Note: the PDK is modified. The flow below ran on IHP SG13G2 with a modified .lib file, in which the cells' delays, pin capacitances and power were randomly rescaled. The results are therefore not those of the original IHP SG13G2. The other PDK files (.lef, .gds, wire RC) are unchanged.

[src/rtl/nibble_add_pkg.sv]
// rtl/nibble_add_pkg.sv - shared types and helpers for the nibble-serial adder
package nibble_add_pkg;

  typedef enum logic [1:0] {
    IDLE = 2'd0,
    RUN  = 2'd1,
    DONE = 2'd2
  } state_e;

  localparam int NIB_W = 4;

  // Index width for a nibble counter; never narrower than one bit.
  function automatic int idx_width(input int nibbles);
    return (nibbles > 1) ? $clog2(nibbles) : 1;
  endfunction

endpackage

[src/rtl/nibble_add4.sv]
// rtl/nibble_add4.sv - combinational 4-bit ripple-carry slice with carry-into-MSB tap
module nibble_add4
  import nibble_add_pkg::*;
(
  input  logic [NIB_W-1:0] a4_i,
  input  logic [NIB_W-1:0] b4_i,
  input  logic             ci_i,
  output logic [NIB_W-1:0] s4_o,
  output logic             co_o,
  output logic             c3_o
);

  logic c;

  always_comb begin
    c    = ci_i;
    s4_o = '0;
    c3_o = 1'b0;
    for (int i = 0; i < NIB_W; i++) begin
      if (i == NIB_W - 1) c3_o = c;
      s4_o[i] = a4_i[i] ^ b4_i[i] ^ c;
      c       = (a4_i[i] & b4_i[i]) | (c & (a4_i[i] ^ b4_i[i]));
    end
    co_o = c;
  end

endmodule

[src/rtl/nibble_serial_adder_ctrl.sv]
// rtl/nibble_serial_adder_ctrl.sv - WIDTH-bit adder sequenced one nibble per clock, LSB first
// Optional signed-overflow flag port/logic enabled by defining ADD_OVF_FLAG_EN.
module nibble_serial_adder_ctrl
  import nibble_add_pkg::*;
#(
  parameter int WIDTH = 16
) (
  input  logic             clk,
  input  logic             rst_n,
  input  logic             in_valid,
  output logic             in_ready,
  input  logic [WIDTH-1:0] a,
  input  logic [WIDTH-1:0] b,
  input  logic             cin,
  output logic             out_valid,
  input  logic             out_ready,
  output logic [WIDTH-1:0] sum,
  output logic             cout
`ifdef ADD_OVF_FLAG_EN
  ,
  output logic             ovf
`endif
);

  localparam int NIBBLES = WIDTH / NIB_W;
  localparam int IDX_W   = idx_width(NIBBLES);
  localparam logic [IDX_W-1:0] LAST_IDX = IDX_W'(NIBBLES - 1);

  state_e           state_q, state_d;
  logic [WIDTH-1:0] a_q, a_d;
  logic [WIDTH-1:0] b_q, b_d;
  logic [WIDTH-1:0] sum_q, sum_d;
  logic [IDX_W-1:0] idx_q, idx_d;
  logic             carry_q, carry_d;
  logic             cout_q, cout_d;

  logic [NIB_W-1:0] slice_s;
  logic             slice_co;
`ifdef ADD_OVF_FLAG_EN
  logic             ovf_q, ovf_d;
  logic             slice_c3;
`else
  logic             unused_slice_c3;
`endif

  nibble_add4 u_slice (
    .a4_i (a_q[NIB_W*idx_q +: NIB_W]),
    .b4_i (b_q[NIB_W*idx_q +: NIB_W]),
    .ci_i (carry_q),
    .s4_o (slice_s),
    .co_o (slice_co),
`ifdef ADD_OVF_FLAG_EN
    .c3_o (slice_c3)
`else
    .c3_o (unused_slice_c3)
`endif
  );

  always_comb begin
    state_d = state_q;
    a_d     = a_q;
    b_d     = b_q;
    sum_d   = sum_q;
    idx_d   = idx_q;
    carry_d = carry_q;
    cout_d  = cout_q;
`ifdef ADD_OVF_FLAG_EN
    ovf_d   = ovf_q;
`endif
    case (state_q)
      IDLE: begin
        if (in_valid) begin
          a_d     = a;
          b_d     = b;
          carry_d = cin;
          idx_d   = '0;
          sum_d   = '0;
          cout_d  = 1'b0;
`ifdef ADD_OVF_FLAG_EN
          ovf_d   = 1'b0;
`endif
          state_d = RUN;
        end
      end
      RUN: begin
        sum_d[NIB_W*idx_q +: NIB_W] = slice_s;
        carry_d = slice_co;
        idx_d   = idx_q + IDX_W'(1);
        if (idx_q == LAST_IDX) begin
          idx_d   = '0;
          cout_d  = slice_co;
`ifdef ADD_OVF_FLAG_EN
          ovf_d   = slice_c3 ^ slice_co;
`endif
          state_d = DONE;
        end
      end
      DONE: begin
        if (out_ready) state_d = IDLE;
      end
      default: state_d = IDLE;
    endcase
  end

  always_ff @(posedge clk or negedge rst_n) begin
    if (!rst_n) begin
      state_q <= IDLE;
      a_q     <= '0;
      b_q     <= '0;
      sum_q   <= '0;
      idx_q   <= '0;
      carry_q <= 1'b0;
      cout_q  <= 1'b0;
`ifdef ADD_OVF_FLAG_EN
      ovf_q   <= 1'b0;
`endif
    end else begin
      state_q <= state_d;
      a_q     <= a_d;
      b_q     <= b_d;
      sum_q   <= sum_d;
      idx_q   <= idx_d;
      carry_q <= carry_d;
      cout_q  <= cout_d;
`ifdef ADD_OVF_FLAG_EN
      ovf_q   <= ovf_d;
`endif
    end
  end

  // rst_n gates in_ready so upstream never sees a handshake while reset is held.
  assign in_ready  = rst_n && (state_q == IDLE);
  assign out_valid = (state_q == DONE);
  assign sum       = sum_q;
  assign cout      = cout_q;
`ifdef ADD_OVF_FLAG_EN
  assign ovf       = ovf_q;
`endif

endmodule

[config.mk]
export PLATFORM = ihp-sg13g2
export DESIGN_NAME = nibble_serial_adder_ctrl
export DESIGN_NICKNAME = d
export VERILOG_FILES = /design/src/rtl/nibble_add_pkg.sv /design/src/rtl/nibble_add4.sv /design/src/rtl/nibble_serial_adder_ctrl.sv
export SDC_FILE = /design/constraint.sdc
export NUM_CORES = 1
export LEC_CHECK = 0
export ABC_AREA = 1
export BUFFER_PORTS_ARGS = -buffer_cell sg13g2_buf_4
export CORE_MARGIN = 24
export CORE_UTILIZATION = 50
export CTS_CLUSTER_DIAMETER = 200
export DETAILED_ROUTE_END_ITERATION = 10
export LIB_FILES = /design/modified/sg13g2_stdcell_typ_1p20V_25C.lib
export PLACE_DENSITY = 0.75
export SYNTH_ARGS = -nofsm -noshare
export SYNTH_HDL_FRONTEND = slang
export SYNTH_SLANG_ARGS = --single-unit
[constraint.sdc]
create_clock -name clk -period 1 [get_ports clk]
set_input_delay 0.15 -clock clk [delete_from_list [all_inputs] [get_ports clk]]
set_output_delay 0.15 -clock clk [all_outputs]
set_load 0.01 [all_outputs]
[ihp-sg13g2_excerpts/config.mk]
# From ihp-sg13g2/config.mk (excerpt)
# The design's config.mk overrides what is set with ?=.
export DONT_USE_CELLS += \
sg13g2_lgcp_1 \
sg13g2_sighold \
sg13g2_slgcp_1 \
sg13g2_dfrbp_2
export IO_PLACER_V ?= Metal2
export IO_PLACER_H ?= Metal3
export CORE_MARGIN ?= 17.5
export PLACE_DENSITY ?= 0.65
export MIN_ROUTING_LAYER    ?= Metal2
export MAX_ROUTING_LAYER    ?= Metal5
[ihp-sg13g2_excerpts/tech.lef]
# From ihp-sg13g2/lef/sg13g2_tech.lef (excerpt)
LAYER Metal1
  TYPE ROUTING ;
  DIRECTION HORIZONTAL ;
  PITCH 0.42 ;
  WIDTH 0.16 ;
END Metal1
LAYER Metal2
  TYPE ROUTING ;
  DIRECTION VERTICAL ;
  PITCH 0.48 ;
  WIDTH 0.20 ;
END Metal2
LAYER Metal3
  TYPE ROUTING ;
  DIRECTION HORIZONTAL ;
  PITCH 0.42 ;
  WIDTH 0.20 ;
END Metal3
LAYER Metal4
  TYPE ROUTING ;
  DIRECTION VERTICAL ;
  PITCH 0.48 ;
  WIDTH 0.20 ;
END Metal4
LAYER Metal5
  TYPE ROUTING ;
  DIRECTION HORIZONTAL ;
  PITCH 0.42 ;
  WIDTH 0.20 ;
END Metal5
# From ihp-sg13g2/lef/sg13g2_stdcell.lef (excerpt)
SITE CoreSite
  CLASS CORE ;
  SIZE 0.48 BY 3.78 ;
END CoreSite
[ihp-sg13g2_excerpts/setRC.tcl]
# From ihp-sg13g2/setRC.tcl (excerpt)
# Resistance in kohm and capacitance in pF, per um of wire. Final timing uses extracted values instead.
set_layer_rc -layer Metal2 -resistance 2.53519E-03 -capacitance 1.69121E-04
set_layer_rc -layer Metal3 -resistance 1.54329E-03 -capacitance 1.82832E-04
set_layer_rc -layer Metal4 -resistance 6.31424E-04 -capacitance 1.66454E-04
set_layer_rc -layer Metal5 -resistance 6.84051E-04 -capacitance 8.57431E-05
set_wire_rc -signal -resistance 2.07259E-03 -capacitance 1.73072E-04
set_wire_rc -clock -resistance 2.48603E-03 -capacitance 1.44812E-04
[ihp-sg13g2_excerpts/modified/cells.lib]
/* modified .lib: these are not the original PDK's values */
/* Excerpt of the modified library that the flow read. It holds, for a selection of cell families,
   the type with the most total area after synthesis of the first run. It also covers part of the
   worst setup path after synthesis of the first run. Some of that path's arcs have their delay
   table, with only the index points near the path's slews and loads. Where several tables fit an
   arc's edges, the slowest sets its delay; tables that set no delay on this path are left out.
   Further tables are examples, with their first few index points only. Everything else is left out.
   */
/* /design/modified/sg13g2_stdcell_typ_1p20V_25C.lib (modified) */
library (sg13g2_stdcell_typ_1p20V_25C) {
  delay_model : table_lookup;
  capacitive_load_unit (1,pf);
  leakage_power_unit : "1pW";
  time_unit : "1ns";
  voltage_unit : "1V";
  nom_voltage : 1.2;
  power_lut_template (POWER_7x7ds1) {
    variable_1 : input_transition_time;
    variable_2 : total_output_net_capacitance;
  }
  lu_table_template (TIMING_DELAY_7x7ds1) {
    variable_1 : input_net_transition;
    variable_2 : total_output_net_capacitance;
  }
  power_lut_template (passive_POWER_7x1ds1) {
    variable_1 : input_transition_time;
  }
  cell (sg13g2_a22oi_1) {
    area : 10.8486;
    cell_leakage_power : 87.485;
    pin (Y) {
      direction : "output";
      function : "!((A1*A2)+(B1*B2))";
      max_capacitance : 0.3;
      timing () {
        related_pin : "A1";
        timing_sense : negative_unate;
        timing_type : combinational;
        cell_rise (TIMING_DELAY_7x7ds1) {
          index_1 ("0.0186, 0.0966, 0.174");
          index_2 ("0.001, 0.0234, 0.039");
          values ( \
            "0.0486678, 0.166995, 0.248167", \
            "0.0738252, 0.19697, 0.278478", \
            "0.0887855, 0.221921, 0.304158" \
          );
        }
      }
    }
    pin (A1) {
      direction : "input";
      capacitance : 0.00328983;
    }
    pin (A2) {
      direction : "input";
      capacitance : 0.00328143;
    }
    pin (B1) {
      direction : "input";
      capacitance : 0.00322014;
    }
    pin (B2) {
      direction : "input";
      capacitance : 0.00319631;
    }
  }
  cell (sg13g2_and2_1) {
    area : 9.072;
    cell_leakage_power : 66.0528;
    pin (X) {
      direction : "output";
      function : "(A*B)";
      max_capacitance : 0.3;
      timing () {
        related_pin : "A";
        timing_sense : positive_unate;
        timing_type : combinational;
        cell_rise (TIMING_DELAY_7x7ds1) {
          index_1 ("0.0186, 0.0966");
          index_2 ("0.001, 0.0234");
          values ( \
            "0.0497231, 0.101311", \
            "0.0738654, 0.126184" \
          );
        }
      }
    }
    pin (A) {
      direction : "input";
      capacitance : 0.00289852;
    }
    pin (B) {
      direction : "input";
      capacitance : 0.00289118;
    }
  }
  cell (sg13g2_buf_16) {
    area : 45.36;
    cell_leakage_power : 1274.56;
    pin (X) {
      direction : "output";
      function : "A";
      max_capacitance : 4.8;
      timing () {
        related_pin : "A";
        timing_sense : positive_unate;
        timing_type : combinational;
        cell_rise (TIMING_DELAY_7x7ds1) {
          index_1 ("0.0186, 0.0966, 0.174");
          index_2 ("0.001, 0.3744");
          values ( \
            "0.0369399, 0.0857617", \
            "0.0617826, 0.111392", \
            "0.0778972, 0.128837" \
          );
        }
      }
    }
    pin (A) {
      direction : "input";
      capacitance : 0.0190959;
    }
  }
  cell (sg13g2_dfrbpq_1) {
    area : 48.9888;
    cell_leakage_power : 387.992;
    pin (Q) {
      direction : "output";
      function : "IQ";
      max_capacitance : 0.3;
      timing () {
        related_pin : "CLK";
        timing_sense : non_unate;
        timing_type : rising_edge;
        cell_rise (TIMING_DELAY_7x7ds1) {
          index_1 ("0.0186, 0.0966");
          index_2 ("0.001, 0.0234");
          values ( \
            "0.0797191, 0.112994", \
            "0.0988803, 0.132448" \
          );
        }
      }
    }
    pin (CLK) {
      direction : "input";
      capacitance : 0.00373907;
      internal_power () {
        rise_power (passive_POWER_7x1ds1) {
          index_1 ("0.0186, 0.0966, 0.174");
          values ( \
            "0.0161283, 0.0155643, 0.0156029" \
          );
        }
      }
    }
    pin (D) {
      direction : "input";
      capacitance : 0.00191649;
    }
    pin (RESET_B) {
      direction : "input";
      capacitance : 0.00686699;
    }
    ff (IQ,IQN) {
      clear : "RESET_B'";
      clocked_on : "CLK";
      next_state : "D";
    }
  }
  cell (sg13g2_inv_1) {
    area : 5.4432;
    cell_leakage_power : 35.9118;
    pin (Y) {
      direction : "output";
      function : "!(A)";
      max_capacitance : 0.3;
    }
    pin (A) {
      direction : "input";
      capacitance : 0.00329757;
    }
  }
  cell (sg13g2_inv_2) {
    area : 7.2576;
    pin (Y) {
      direction : "output";
      function : "!(A)";
      max_capacitance : 0.6;
      timing () {
        related_pin : "A";
        timing_sense : negative_unate;
        timing_type : combinational;
        cell_rise (TIMING_DELAY_7x7ds1) {
          index_1 ("0.0186, 0.0966");
          index_2 ("0.001, 0.0468");
          values ( \
            "0.0100138, 0.0472092", \
            "0.0188516, 0.070961" \
          );
        }
      }
    }
    pin (A) {
      direction : "input";
      capacitance : 0.00652611;
    }
  }
  cell (sg13g2_mux2_1) {
    area : 18.144;
    cell_leakage_power : 123.169;
    pin (X) {
      direction : "output";
      function : "(!S*A0)+(S*A1)";
      max_capacitance : 0.3;
      timing () {
        related_pin : "A0";
        timing_sense : positive_unate;
        timing_type : combinational;
        cell_rise (TIMING_DELAY_7x7ds1) {
          index_1 ("0.0186, 0.0966");
          index_2 ("0.001, 0.0234, 0.039");
          values ( \
            "0.0606548, 0.114873, 0.148953", \
            "0.08792, 0.142394, 0.176548" \
          );
        }
      }
      internal_power () {
        related_pin : "S";
        rise_power (POWER_7x7ds1) {
          index_1 ("0.0186, 0.0966, 0.174");
          index_2 ("0.001, 0.0234");
          values ( \
            "0.0124352, 0.0129566", \
            "0.01231, 0.012805", \
            "0.0122673, 0.0126653" \
          );
        }
      }
    }
    pin (A0) {
      direction : "input";
      capacitance : 0.00266933;
    }
    pin (A1) {
      direction : "input";
      capacitance : 0.00276923;
    }
    pin (S) {
      direction : "input";
      capacitance : 0.0048483;
    }
  }
  cell (sg13g2_nand2_1) {
    area : 7.2576;
    cell_leakage_power : 48.7474;
    pin (Y) {
      direction : "output";
      function : "!(A*B)";
      max_capacitance : 0.3;
      timing () {
        related_pin : "A";
        timing_sense : negative_unate;
        timing_type : combinational;
        cell_rise (TIMING_DELAY_7x7ds1) {
          index_1 ("0.0186, 0.0966, 0.174");
          index_2 ("0.001, 0.0234, 0.039");
          values ( \
            "0.0197647, 0.0755685, 0.113184", \
            "0.0380239, 0.112676, 0.151633", \
            "0.047136, 0.142078, 0.185688" \
          );
        }
      }
    }
    pin (A) {
      direction : "input";
      capacitance : 0.00360741;
    }
    pin (B) {
      direction : "input";
      capacitance : 0.00372265;
    }
  }
  cell (sg13g2_nor2b_1) {
    area : 9.072;
    cell_leakage_power : 80.76;
    pin (Y) {
      direction : "output";
      function : "!(A+!B_N)";
      max_capacitance : 0.3;
      timing () {
        related_pin : "A";
        timing_sense : negative_unate;
        timing_type : combinational;
        cell_fall (TIMING_DELAY_7x7ds1) {
          index_1 ("0.0186, 0.0966");
          index_2 ("0.001, 0.0234");
          values ( \
            "0.0126816, 0.0427532", \
            "0.0249859, 0.069477" \
          );
        }
      }
      internal_power () {
        related_pin : "B_N";
        rise_power (POWER_7x7ds1) {
          index_1 ("0.0186, 0.0966");
          index_2 ("0.001, 0.0234");
          values ( \
            "0.00506437, 0.00525851", \
            "0.00494873, 0.00519723" \
          );
        }
      }
    }
    pin (A) {
      direction : "input";
      capacitance : 0.00318659;
    }
    pin (B_N) {
      direction : "input";
      capacitance : 0.00246986;
    }
  }
  cell (sg13g2_nor4_2) {
    area : 21.7728;
    pin (Y) {
      direction : "output";
      function : "!(A+B+C+D)";
      max_capacitance : 0.6;
      timing () {
        related_pin : "A";
        timing_sense : negative_unate;
        timing_type : combinational;
        cell_rise (TIMING_DELAY_7x7ds1) {
          index_1 ("0.0186, 0.0966, 0.174");
          index_2 ("0.001, 0.0468");
          values ( \
            "0.0644983, 0.223946", \
            "0.0792628, 0.23903", \
            "0.0889221, 0.250359" \
          );
        }
      }
    }
    pin (A) {
      direction : "input";
      capacitance : 0.00627718;
    }
    pin (B) {
      direction : "input";
      capacitance : 0.0062317;
    }
    pin (C) {
      direction : "input";
      capacitance : 0.00618255;
    }
    pin (D) {
      direction : "input";
      capacitance : 0.00603203;
    }
  }
  cell (sg13g2_o21ai_1) {
    area : 9.072;
    cell_leakage_power : 122.841;
    pin (Y) {
      direction : "output";
      function : "!((A1+A2)*B1)";
      max_capacitance : 0.3;
      timing () {
        related_pin : "A1";
        timing_sense : negative_unate;
        timing_type : combinational;
        cell_rise (TIMING_DELAY_7x7ds1) {
          index_1 ("0.0186, 0.0966");
          index_2 ("0.001, 0.0234, 0.039");
          values ( \
            "0.0441154, 0.147594, 0.218449", \
            "0.0629299, 0.168981, 0.240024" \
          );
        }
      }
    }
    pin (A1) {
      direction : "input";
      capacitance : 0.00472017;
    }
    pin (A2) {
      direction : "input";
      capacitance : 0.00467684;
    }
    pin (B1) {
      direction : "input";
      capacitance : 0.00449348;
    }
  }
  cell (sg13g2_xnor2_1) {
    area : 14.5152;
    cell_leakage_power : 165.552;
    pin (Y) {
      direction : "output";
      function : "!(A^B)";
      max_capacitance : 0.3;
    }
    pin (A) {
      direction : "input";
      capacitance : 0.00545314;
    }
    pin (B) {
      direction : "input";
      capacitance : 0.00493566;
    }
  }
  cell (sg13g2_xor2_1) {
    area : 14.5152;
    pin (X) {
      direction : "output";
      function : "(A^B)";
      max_capacitance : 0.3;
      timing () {
        related_pin : "A";
        timing_sense : positive_unate;
        timing_type : combinational;
        when : "!B";
        cell_rise (TIMING_DELAY_7x7ds1) {
          index_1 ("0.0186, 0.0966");
          index_2 ("0.001, 0.0234");
          values ( \
            "0.0395095, 0.113102", \
            "0.0597861, 0.133006" \
          );
        }
      }
    }
    pin (A) {
      direction : "input";
      capacitance : 0.00557291;
    }
    pin (B) {
      direction : "input";
      capacitance : 0.00498154;
    }
  }
}
Results with the modified .lib:
# After elaboration in Yosys (flattened, before gate mapping)
# Cells that the tools add are included.
[classes]
add_sub_neg = 2
n_eq_ne = 6
mux = 15
n_reduce_logical = 7
n_bitwise = 20
n_shift = 4
[ops]
columns = ["operator", "count"]
rows = [
  ["$neg A4 Y34", 1],
  ["$shift A4 B34 Y16 const A", 1],
  ["$shiftx A4 B34 Y16", 1],
  ["$pmux W16 S2", 1],
  ["$shiftx A16 B5 Y4", 2],
  ["$bwmux W16", 1],
  ["$mux W16", 1],
  ["$mux W2", 5],
  ["$and A1 B1 Y1", 8],
  ["$xor A1 B1 Y1", 8],
  ["$pmux W2 S3", 1],
  ["$reduce_and A3 Y1", 2],
  ["$eq A2 B2 Y1 const B", 2],
  ["$ne A2 B2 Y1 const B", 2],
  ["$or A1 B1 Y1", 4],
  ["$pmux W1 S2", 2],
  ["$pmux W2 S2", 1],
  ["$reduce_and A2 Y1", 2],
  ["$mux W1", 3],
  ["$add A2 B1 Y2 const B", 1],
  ["$eq A2 B1 Y1 const B", 1],
  ["$logic_not A2 Y1", 1],
  ["$ne A2 B1 Y1 const B", 1],
  ["$reduce_bool A2 Y1", 1],
  ["$logic_and A1 B1 Y1", 1],
]
[word_totals]
ff_bits = 54
word_cells = 61
inputBits = 37
out_inout_bits = 19

# Logic depth before layout (Yosys ltp)
# Gate-level depths: netlist of the first run.
[depth]
ltp_word = 12
mapped_depth = 18
ltp_nobuf = 17

# Modules after synthesis
# From an unflattened synthesis of the first run, not the netlist that was laid out.
[hier_totals]
cells_unflattened = 372
hier_area_um2 = 5468.6
[by_module_without_submodules]
columns = ["mod", "n_inst", "area_per_inst_um2", "seq_area_each_um2", "cells_each"]
rows = [
  ["nibble_serial_adder_ctrl", 1, 5225.5, 2645.4, 350],
  ["nibble_add4", 1, 243.1, 0.0, 22],
]

# Worst setup path before layout of the first run
# No wires, ideal clock.
[synth_timing]
path_kind = "reg2reg"
start = "reg idx_q[0]"
end = "reg sum_q[11], in the netlist sum[11]"
stages_incl_launch_ff = 15
path_slack_ps = 282
path_buffers = 1
setup_ps = 58
t_arrival_ps = 660
cell_sequence = "dfrbpq_1 > buf_16 > nor2_2 > inv_2 > nor2b_1 > nor4_2 > xor2_1 > nor2b_2 > nor2b_2 > nor2b_2 > nor2b_2 > xor2_1 > nor2b_1 > nor2_1 > inv_1"
[synth_between]
elab_chain_cells = 12
word_cells_on_any_way = 24
cone_classes = "add/sub: 1; shift: 4; mux: 2; bitwise: 17"
[synth_lines]
columns = ["element", "line_no", "rtl"]
rows = [
  ["from (decl)", "nibble_serial_adder_ctrl.sv:33", "logic [IDX_W-1:0] idx_q, idx_d;"],
  ["from (signal assigned)", "nibble_serial_adder_ctrl.sv:122", "idx_q <= idx_d;"],
  ["$shiftx A16 B5 Y4 (on tied branches)", "nibble_serial_adder_ctrl.sv:47, nibble_serial_adder_ctrl.sv:48", ""],
  ["$xor A1 B1 Y1", "nibble_add4.sv:21, nibble_add4.sv:22", ""],
  ["$and A1 B1 Y1", "nibble_add4.sv:22", "c = (a4_i[i] & b4_i[i]) | (c & (a4_i[i] ^ b4_i[i]));"],
  ["$or A1 B1 Y1", "nibble_add4.sv:22", ""],
  ["$and A1 B1 Y1", "nibble_add4.sv:22", ""],
  ["$or A1 B1 Y1", "nibble_add4.sv:22", ""],
  ["$and A1 B1 Y1", "nibble_add4.sv:22", ""],
  ["$or A1 B1 Y1", "nibble_add4.sv:22", ""],
  ["$xor A1 B1 Y1", "nibble_add4.sv:21", "s4_o[i] = a4_i[i] ^ b4_i[i] ^ c;"],
  ["$shiftx A4 B34 Y16", "nibble_serial_adder_ctrl.sv:86", "sum_d[NIB_W*idx_q +: NIB_W] = slice_s;"],
  ["$bwmux W16 *", "nibble_serial_adder_ctrl.sv:86", ""],
  ["$pmux W16 S2 *", "nibble_serial_adder_ctrl.sv:70", "case (state_q)"],
  ["to (signal assigned)", "nibble_serial_adder_ctrl.sv:121", "sum_q <= sum_d;"],
  ["to (decl)", "nibble_serial_adder_ctrl.sv:32", "logic [WIDTH-1:0] sum_q, sum_d;"],
]
# Mark *: on every way between the ends. The rest lies on a longest branch, timed or not.
# A chain may end at the register's enable or synchronous reset.

# Final worst setup path of the first run
[layout_timing]
start = "reg idx_q[0]"
end = "reg sum_q[15], in the netlist sum[15]"
# Same word-level chain as after synthesis.

# The excerpt's cells in the synthesized netlist of the first run
[synth_cell_usage]
columns = ["cell", "count", "total_area_um2"]
rows = [
  ["dfrbpq_1", 54, 2645.4],
  ["mux2_1", 24, 435.5],
  ["nor2b_1", 28, 254.0],
  ["inv_1", 46, 250.4],
  ["a22oi_1", 18, 195.3],
  ["o21ai_1", 8, 72.6],
  ["nand2_1", 8, 58.1],
  ["xnor2_1", 4, 58.1],
  ["xor2_1", 4, 58.1],
  ["buf_16", 1, 45.4],
  ["nor4_2", 2, 43.5],
  ["and2_1", 4, 36.3],
  ["inv_2", 4, 29.0],
  ["types not in the excerpt (9)", 62, 547.9],
  ["all cells", 267, 4729.5],
]

# Worst setup path after synthesis of the first run, arc by arc
# No wires, ideal clock.
[synth_launch]
path_kind = "reg2reg"
launch_clk_at_ns = 0.0000
[synth_path_arcs]
columns = ["cell", "arc", "edge_in_out", "in_slew_ns", "load_cap_pF", "cell_delay_ns", "t_out_ns"]
rows = [
  ["dfrbpq_1", "CLK to Q", "rise to rise", 0.0000, 0.0194, 0.1024, 0.1024],
  ["buf_16", "A to X", "rise to rise", 0.0448, 0.0584, 0.0528, 0.1553],
  ["nor2_2", "B to Y", "rise to fall", 0.0195, 0.0130, 0.0203, 0.1756],
  ["inv_2", "A to Y", "fall to rise", 0.0262, 0.0197, 0.0266, 0.2023],
  ["nor2b_1", "A to Y", "rise to fall", 0.0268, 0.0064, 0.0215, 0.2238],
  ["nor4_2", "A to Y", "fall to rise", 0.0195, 0.0089, 0.0922, 0.3160],
  ["xor2_1", "A to X", "rise to rise", 0.0791, 0.0085, 0.0796, 0.3957],
  ["nor2b_2", "B_N to Y", "rise to rise", 0.0553, 0.0064, 0.0651, 0.4608],
  ["nor2b_2", "A to Y", "rise to fall", 0.0265, 0.0109, 0.0202, 0.4810],
  ["nor2b_2", "A to Y", "fall to rise", 0.0200, 0.0064, 0.0273, 0.5082],
  ["nor2b_2", "A to Y", "rise to fall", 0.0265, 0.0080, 0.0180, 0.5262],
  ["xor2_1", "B to X", "fall to rise", 0.0174, 0.0131, 0.0668, 0.5930],
  ["nor2b_1", "A to Y", "rise to fall", 0.0749, 0.0031, 0.0254, 0.6184],
  ["nor2_1", "B to Y", "fall to rise", 0.0164, 0.0034, 0.0282, 0.6466],
  ["inv_1", "A to Y", "rise to fall", 0.0266, 0.0019, 0.0136, 0.6602],
]
[synth_path_end]
t_arrival_ns = 0.6602
required_ns = 0.9421
path_slack_ns = 0.2820

Results with the modified .lib:
==> impl_metrics.csv, run 1 <==
group,metric,value,unit
detailed_routing,wl,8340,um
clock_tree,cts-root-buf,"buf_4",
global_routing,grt_max_degree,9,
clock_tree,ctsHtreeMaxLevel,3,
timing,holdWs,0.107,ns
layout,drive_above_1_share,0.254,
setup_path,worstSetupStartpointType,"register",
detailed_routing,ant_nets,0,
clock_tree,tritoncts,"done",
clock_tree,clk_path_buf_depth,2,
global_routing,grt_pass1_wl,13100,um
detailed_routing,dr_total_vias,1889,
synthesis,syn_avg_cell_area,17.7,sq um
global_routing,grtUsagemetal3,0.0922,
global_routing,gr-total-overflow,0,
synthesis,synth_top_area_share,0.559,
global_routing,antenna_found_initial,0,
synthesis,synth_comb_area_leader,"simple AND/OR/NAND/NOR gates",
setup_path,r2r_end,"sum[15]$_DFFE_PN0P_",
clock_tree,post_cts_resized,0,
synthesis,synth_most_common_cell,"dfrbpq_1",
timing,setup_ws,0.158,ns
synthesis,synthMuxAreaShare,0.0921,
synthesis,synthSimpleGateAreaFrac,0.177,
power,switching_power,2.95,mW
placement,port_buffers,55,
synthesis,synth_top_area_cell,"dfrbpq_1",
floorplanning,ios,56,
timing,worst_pin_slew,0.201,ns
placement,dp_slack,0.161,ns
synthesis,synthFlopType,"dfrbpq_1",
floorplanning,die_w,145,um
timing,finalHoldViolCount,0,
flow_run,cap_violations,0,
timing,fin_crit,0.842,ns
setup_path,r2r_cells,16,
setup_path,cp.required,1.09,ns
setup_path,worstSetupPathType,"register to register",
global_routing,use_metal2,0.134,
clock_tree,clk_latency,0.15,ns
power,power.leakage,142,nW
synthesis,synth_seq_cells,54,
setup_path,crit_fanout,6,
power,irDropWorstVdd,21.3,mV
detailed_routing,dr.first_iter.drc_count,103,
setup_path,r2r_slack,0.16,ns
layout,area_delta_synth_final,22.1,%
timing,slew_violations,0,
layout,n_antenna_cell,0,
floorplanning,core,9160,sq um
clock_tree,hold_buffers,0,
layout,fill_cells,469,
synthesis,synth_warnings,1,
clock_tree,post-cts-setup-buffer-count,0,
clock_tree,clock_sinks,54,
floorplanning,taps,0,
power,power.density,2080,nW/um^2
timing,fmax,1.19,GHz
timing,max_slew_margin,0.920,
power,comb_power_share,0.372,
power,pwr-share-seq,0.550,
detailed_routing,vias_per_cell,5.44,
timing,fin_skew,0.00413,ns
floorplanning,die-area,21100,sq um
synthesis,synthXorXnorAreaFrac,0.0246,
floorplanning,initial_core_util,0.516,
outcome,status,"complete, no violations",
synthesis,syn_nets,304,
global_routing,grt_pass1_vias,2065,
synthesis,synth_compound_area_frac,0.0643,
setup_path,rr_startpoint,"idx_q[0]$_DFFE_PN0P_",
clock_tree,clk_pin_slew_worst_paths,0.04,ns
synthesis,synth_area_leaders,"dfrbpq_1 56%, mux2_1 9.2%, nor2b_1 5.4%",
clock_tree,numCtsBuffers,9,
timing,rsz0062_at_grt,"no",
floorplanning,num_rows,25,
power,internal-power,9.08,mW
detailed_routing,drc_errors,0,
placement,dp_hpwl,6840,um
synthesis,synth_cell_types,22,
timing,setup_viol,0,
timing,fin_crit_sh,0.842,
layout,nNetsFinal,384,
detailed_routing,routedWlPerCell,24.0,um
power,pwr-share-clk,0.077,
setup_path,critPathCaptureType,"register",
synthesis,ys_seq_area_frac,0.559,
placement,gp_congestion,0.492,
timing,drv_fanout,0,
global_routing,grtUsagemetal4,0,
worst_hold_path,hp-class,"primary input to async pin",
setup_path,worstPathArrival,0.94,ns
global_routing,track_usage,0.0554,
global_routing,busiest_layer,"Metal2",
floorplanning,fp.dieH,145,um
synthesis,postSynthCellCount,267,
timing,tns,0,ns
synthesis,synth_top_cells_by_count,"54 x dfrbpq_1, 46 x inv_1, 28 x nor2b_1",
detailed_routing,dr.pass1.iters,4,
synthesis,synth_area,4730,sq um
power,switching_share,0.245,
[routing by layer]
layer	part of all wire	vias to the layer above	wire, um
Metal5	0	-	0
Metal1	-	1053	-
Metal3	0.46	18	3860
Metal4	0.0097	0	81
Metal2	0.53	818	4400
[through the flow]
| stage | util | cell area, sq um | std cells | power (mW) |
|---|---|---|---|---|
| 2_1_floorplan | - | 4730 | 267 | 10.1 |
| 3_3_place_gp | 0.613 | 5620 | 336 | 11.1 |
| 3_5_place_dp | 0.613 | 5620 | 336 | 11.2 |
| 4_1_cts | 0.630 | 5780 | 347 | 12.1 |
| 5_1_grt | 0.630 | 5780 | 347 | 12.6 |
| 6_report | 0.630 | 5780 | 347 | 12.0 |
[cell families (layout without fill, tap and decap cells)]
group | Yosys count | in the layout
simple gates | 93 | 93
mux | 24 | 24
flops | 54 | 54
xor+xnor | 8 | 8
compound gates | 30 | 30
buf+inv | 58 | 138
[worst max-delay path: stages, from the launching register on]
cell and delay, ns:
dfrbpq_1 0.15, buf_1 0.10, nor3_1 0.03, nor2_1 0.04, inv_1 0.02, nor2_2 0.04
xnor2_1 0.06, nor2b_1 0.03, nor2b_2 0.04, nor2b_2 0.02, nor2b_2 0.04, nor2b_2 0.02
nor2b_2 0.03, xor2_1 0.09, nor2b_1 0.03, nor2_1 0.03, inv_1 0.02
[final cells by class]
| type | count | area, sq um | area share |
|---|---|---|---|
| clock buffer | 11 | 160 | 0.0276 |
| sequential | 54 | 2650 | 0.458 |
| multi-input combinational | 155 | 1690 | 0.293 |
| inverter | 52 | 308 | 0.0534 |
| timing repair buffer | 75 | 967 | 0.167 |
[power groups by stage]
stage	sequential [mW]	clock, mW	combinational, mW
3_5_place_dp	6.68	0	4.49
3_3_place_gp	6.67	0	4.42
5_1_grt	6.71	1.02	4.89
6_report	6.62	0.932	4.48
4_1_cts	6.64	0.952	4.50
2_1_floorplan	6.57	0	3.51
[how the worst max path moves through the flow]
stage / from / endpoint / slack [ns]
floorplan: idx_q[0]$_DFFE_PN0P_ / sum[11]$_DFFE_PN0P_ / 0.28
global placement: idx_q[0]$_DFFE_PN0P_ / sum[15]$_DFFE_PN0P_ / 0.19
detailed placement: idx_q[0]$_DFFE_PN0P_ / sum[11]$_DFFE_PN0P_ / 0.16
CTS: idx_q[0]$_DFFE_PN0P_ / sum[15]$_DFFE_PN0P_ / 0.16
global route: idx_q[0]$_DFFE_PN0P_ / sum[15]$_DFFE_PN0P_ / 0.07
finish: idx_q[0]$_DFFE_PN0P_ / sum[15]$_DFFE_PN0P_ / 0.16
[layout by cell type, fill, tap and decap left out, types with 8 or more instances in the layout]
master / Yosys / final
nor3_1: 11 / 11
nand2_1: 8 / 8
o21ai_1: 8 / 8
buf_4: 0 / 67
nor2_1: 27 / 27
dfrbpq_1: 54 / 54
buf_1: 5 / 18
mux2_1: 24 / 24
inv_1: 46 / 46
nor2b_1: 28 / 28
a22oi_1: 18 / 18
[registers in the layout (all words and copies together), names as in the netlist]
name and flops:
a_q 16, b_q 16, carry_q 1, cout 1, idx_q 2, state_q 2, sum 16
Power figures use the tool's default switching activity.
==> run 2: changes to the inputs <==
Clock period 1 ns to 0.8 ns, I/O delays scaled along.
Results with the modified .lib:
==> run 2 against run 1 <==
  * Clock-buffer cell count did not move
  * Core utilization grew 1.7 points
  * Final cell count up 5.2%
  * Power up 28%
  * Flip-flop and latch count stayed put
  * First-iteration DRC count fell by 12%
  * Design area up 2.7%
  * Clock power grew 26%
  * Register-to-register slack got worse by 0.13 ns
  * Global-route usage up 0.16 points
  * Die area unchanged
  * Fmax rose by 8.7%
  * Critical path type unchanged
  * Highest routed layer is now Metal5
==> impl_metrics.csv, run 2 (synthesis results as in run 1) <==
group,metric,value,unit
timing,max_slew_margin,0.925,
floorplanning,die_w,145,um
flow_run,cap_violations,0,
floorplanning,num_rows,25,
floorplanning,ios,56,
setup_path,cpPeakStageDelay,0.12,ns
layout,nNetsFinal,402,
detailed_routing,routedWlPerCell,23.3,um
clock_tree,clk_path_buf_depth,2,
worst_hold_path,hp-class,"primary input to register",
floorplanning,initial_core_util,0.516,
clock_tree,ctsHtreeMaxLevel,3,
power,power.density,2590,nW/um^2
global_routing,gr-total-overflow,0,
clock_tree,numCtsBuffers,9,
timing,fin_skew,0.00283,ns
setup_path,critPathBufInv,3,
detailed_routing,wl,8510,um
layout,drive_above_1_share,0.260,
floorplanning,taps,0,
clock_tree,cts-root-buf,"buf_4",
floorplanning,die-area,21100,sq um
timing,worst_pin_slew,0.188,ns
timing,rsz0062_at_grt,"yes",
timing,fin_crit_sh,0.968,
clock_tree,tritoncts,"done",
setup_path,worstSetupPathType,"register to register",
clock_tree,clock_sinks,54,
placement,gp_congestion,0.498,
timing,slew_violations,0,
layout,n_antenna_cell,0,
timing,tns,0,ns
layout,final_common_cell,"buf_4",
power,irDropWorstVdd,33.7,mV
global_routing,antenna_found_initial,0,
layout,finish.utilization,0.647,
setup_path,crit_family,"simple AND/OR/NAND/NOR gates",
layout,area_delta_synth_final,25.4,%
clock_tree,clk_pin_slew_worst_paths,0.04,ns
timing,finalHoldViolCount,0,
placement,port_buffers,55,
setup_path,critical_path.cell_chain,"inv_4, nor2_2, inv_2, nor2b_1, nor4_2, xor2_1, nor2b_2, nor2b_2, xnor2_1, a22oi_1, inv_1",
power,power,15.4,mW
setup_path,critPathCaptureType,"register",
detailed_routing,drc_errors,0,
global_routing,grt_max_degree,9,
floorplanning,core,9160,sq um
placement,dp_hpwl,6920,um
detailed_routing,ant_nets,0,
clock_tree,clk_latency,0.15,ns
detailed_routing,dr_total_vias,1974,
detailed_routing,dr.first_iter.drc_count,91,
setup_path,worstPathArrival,0.87,ns
setup_path,worstSetupStartpointType,"register",
detailed_routing,vias_per_cell,5.41,
setup_path,slowest_stage,"dfrbpq_2",
global_routing,grt_pass1_wl,13500,um
power,power.leakage,139,nW
setup_path,path_common_cell,"nor2b_2",
timing,holdWs,0.0812,ns
global_routing,track_usage,0.0570,
timing,fmax,1.29,GHz
layout,final_cells,365,
timing,fin_crit,0.775,ns
global_routing,grt_pass1_vias,2110,
floorplanning,fp.dieH,145,um
timing,setup_viol,0,
timing,drv_fanout,0,
outcome,status,"complete, no violations",
setup_path,crit_fanout,8,
placement,place_inst,341,
layout,layout_common_cells,"66 x buf_4, 52 x dfrbpq_1, 46 x inv_1",
detailed_routing,dr.pass1.iters,4,
setup_path,cp.required,0.89,ns
==> run 2: cell count changes in the layout (fill, tap and decap cells not counted) <==
cell	previous run	this run
buf_1	18	33
buf_2	0	3
buf_4	67	66
buf_8	1	2
dfrbpq_1	54	52
dfrbpq_2	0	2
nor2b_1	28	26
nor2b_2	6	8
==> run 2: what timing repair did <==
| action | CTS | global route |
|---|---|---|
| resized for setup | 1 | 3 |
| hold buffers | 0 | 0 |
| setup buffers | 0 | 14 |
| setup endpoints to repair | 2 | 14 |
| pin swaps | 0 | 8 |
==> run 2: layout make-up <==
class / count / area (sq um)
Multi-Input combinational cell: 155 / 1700
Sequential cell: 54 / 2650
Fill cell: 465 / 3230
Inverter: 52 / 308
Clock buffer: 11 / 160
Timing Repair Buffer: 93 / 1110
==> run 2: per-layer routing <==
metal | wire [um] | global-route usage
Metal2 | 4450 | 0.143
Metal3 | 3860 | 0.0912
Metal4 | 169 | 0
Metal5 | 32 | 0
==> run 2: path summary, 6_finish.rpt <==
kind / startpoint / end / slack (ns) / depth (start not counted)
max in group asynchronous: rst_n / b_q[3]$_DFFE_PN0P_ / 0.47 / 3
min reg2reg: a_q[8]$_DFFE_PN0P_ / a_q[8]$_DFFE_PN0P_ / 0.17 / 2
min: a[8] / a_q[8]$_DFFE_PN0P_ / 0.08 / 3
min in group asynchronous: rst_n / a_q[7]$_DFFE_PN0P_ / 0.14 / 2
max: idx_q[1]$_DFFE_PN0P_ / sum[2]$_DFFE_PN0P_ / 0.03 / 11
max reg2reg: idx_q[1]$_DFFE_PN0P_ / sum[2]$_DFFE_PN0P_ / 0.03 / 11
==> run 2: per-stage QoR <==
step,instance area [sq um],setup WS [ns]
after CTS,5840,0.0200
final,5930,0.0253
after floorplan,4730,0.0819
after global placement,5680,0.0288
after detailed placement,5680,-0.00222
after global routing,5930,-0.0466
==> run 2: worst min-delay path, stage by stage <==
cell	delay, ns
buf_4	0.04
nand2_1	0.03
o21ai_1	0.03
==> run 2: report_power, final <==
| part | switching [mW] | internal, mW | total [mW] |
|---|---|---|---|
| registers | 0.468 | 7.83 | 8.30 |
| clock network | 0.644 | 0.524 | 1.17 |
| logic | 2.69 | 3.21 | 5.90 |
| total | 3.80 | 11.6 | 15.4 |
==> run 3: changes to the inputs <==
Settings changed: PLACE_DENSITY 0.75 to default, PLACE_DENSITY_LB_ADDON from default to 0.05.
Results with the modified .lib:
==> run 3 against run 2 <==
  * Clock-buffer cell count unchanged
  * Die area unchanged
  * Design area grew 1.2%
  * Critical path depth is 5 higher
  * Final cell count increased by 1.9%
  * Hold slack lost 0.0039 ns
  * Wire length increased by 1.2%
  * First-iteration DRC count is 44% higher
  * Via count is 0.10% higher
  * Global-route usage barely moved
  * Critical endpoint is now sum[7]$_DFFE_PN0P_
  * Largest cell class unchanged
==> impl_metrics.csv, run 3 (synthesis results as in run 1) <==
group,metric,value,unit
detailed_routing,dr.pass1.iters,4,
detailed_routing,routedWlPerCell,23.1,um
detailed_routing,wl,8610,um
detailed_routing,dr_total_vias,1976,
worst_hold_path,hold_path_end,"b_q[4]$_DFFE_PN0P_",
global_routing,grt_max_degree,9,
detailed_routing,dr.first_iter.drc_count,131,
layout,fill_cells,477,
setup_path,rr_startpoint,"idx_q[0]$_DFFE_PN0P_",
global_routing,track_usage,0.0566,
detailed_routing,top_layer,"Metal4",
timing,setup_ws,0.0230,ns
flow_run,cap_violations,0,
floorplanning,initial_core_util,0.516,
timing,slew_violations,0,
detailed_routing,drt-metal2-wl,4320,um
placement,place_inst,346,
floorplanning,fp.dieH,145,um
timing,fin_crit_sh,0.971,
clock_tree,ctsHtreeMaxLevel,3,
clock_tree,numCtsBuffers,9,
clock_tree,cts-root-buf,"buf_4",
floorplanning,ios,56,
layout,final_cells,372,
clock_tree,clk_pin_slew_worst_paths,0.04,ns
floorplanning,die-area,21100,sq um
setup_path,r2r_slack,0.02,ns
setup_path,worstSetupStartpointType,"register",
setup_path,cp.required,0.90,ns
layout,area_delta_synth_final,26.9,%
detailed_routing,vias_per_cell,5.31,
timing,fmax,1.29,GHz
placement,gp_congestion,0.500,
floorplanning,num_rows,25,
timing,finalHoldViolCount,0,
timing,fin_crit,0.777,ns
placement,port_buffers,55,
timing,fin_skew,0.00226,ns
clock_tree,clk_latency,0.15,ns
clock_tree,tritoncts,"done",
global_routing,antenna_found_initial,0,
clock_tree,clk_path_buf_depth,2,
placement,dp_hpwl,6820,um
floorplanning,core,9160,sq um
setup_path,crit_fanout,8,
timing,max_slew_margin,0.930,
worst_hold_path,worstHoldPathCells,3,
timing,rsz0062_at_grt,"yes",
outcome,status,"complete, no violations",
layout,layout_common_cells,"66 x buf_4, 52 x dfrbpq_1, 46 x inv_1",
timing,worst_pin_slew,0.176,ns
setup_path,worstSetupPathType,"register to register",
layout,final_common_cell,"buf_4",
layout,n_antenna_cell,0,
setup_path,worstPathArrival,0.87,ns
floorplanning,taps,0,
timing,setup_viol,0,
layout,finish.utilization,0.655,
setup_path,r2r_cells,16,
timing,tns,0,ns
global_routing,gr-total-overflow,0,
setup_path,critPathCaptureType,"register",
worst_hold_path,hp-class,"primary input to register",
global_routing,grt_pass1_vias,2082,
global_routing,grt_pass1_wl,13300,um
layout,drive_above_1_share,0.288,
timing,drv_fanout,0,
clock_tree,clock_sinks,54,
floorplanning,die_w,145,um
setup_path,r2r_end,"sum[7]$_DFFE_PN0P_",
layout,nNetsFinal,409,
detailed_routing,route.metal3.wl,4160,um
placement,dp_slack,-0.0289,ns
detailed_routing,drc_errors,0,
clock_tree,hold_buffers,0,
worst_hold_path,min_from,"b[4]",
detailed_routing,wl_metal4,131,um
detailed_routing,ant_nets,0,
## run 3: cell count changes in the layout (fill, tap and decap cells not counted), sizes merged
| cell | before | now |
|---|---|---|
| buf | 104 | 111 |
## run 3: how the worst max path moves through the flow
stage | startpoint | end | slack (ns) | cells after the start
2_1_floorplan | idx_q[0]$_DFFE_PN0P_ | sum[11]$_DFFE_PN0P_ | 0.08 | 14
3_3_place_gp | idx_q[1]$_DFFE_PN0P_ | sum[10]$_DFFE_PN0P_ | 0.004 | 12
3_5_place_dp | idx_q[0]$_DFFE_PN0P_ | sum[10]$_DFFE_PN0P_ | -0.03 | 11
4_1_cts | idx_q[1]$_DFFE_PN0P_ | sum[10]$_DFFE_PN0P_ | 0.008 | 12
5_1_grt | idx_q[0]$_DFFE_PN0P_ | sum[15]$_DFFE_PN0P_ | -0.04 | 16
6_report | idx_q[0]$_DFFE_PN0P_ | sum[7]$_DFFE_PN0P_ | 0.02 | 16
## run 3: area by class of cell
type,instances,area (sq um),share of cell area
flip-flops and latches,54,2650,0.441
repair buffers,100,1140,0.191
multi-input cells,155,1740,0.290
clock buffers,11,160,0.0266
inverters,52,308,0.0514
## run 3: worst max-delay path, cell delays in order, from the launching register on
cell,delay (ns)
dfrbpq_2,0.14
buf_1,0.05
nor3_1,0.02
nor2_1,0.03
inv_1,0.02
nor2_2,0.04
xnor2_1,0.05
nor2b_1,0.03
nor2b_2,0.05
nor2b_2,0.02
nor2b_2,0.04
nor2b_2,0.02
nor2b_2,0.03
xor2_1,0.10
nor2b_1,0.03
nor2_1,0.03
inv_1,0.01
## run 3: routing by layer
metal / GRT usage / vias to the layer above
Metal4: 0 / 0
Metal5: 0 / -
Metal3: 0.0963 / 24
Metal2: 0.134 / 852
Metal1: - / 1100
## run 3: what timing repair did
| action | 4_1_cts | 5_1_grt |
|---|---|---|
| pin swaps | 0 | 9 |
| endpoints found under the setup margin | 9 | 11 |
| setup buffers | 0 | 16 |
| gates resized for setup | 2 | 11 |
## run 3: through the flow
step	area, sq um	hold slack (ns)
finish	6000	0.0772
global route	6000	0.0665
CTS	5840	0.0702
global placement	5680	0.159
floorplan	4730	0.151
detailed placement	5680	0.162
Power of run 3 is not shown: default switching activity piles up to over one toggle a cycle in this logic, so the estimate is an artifact.
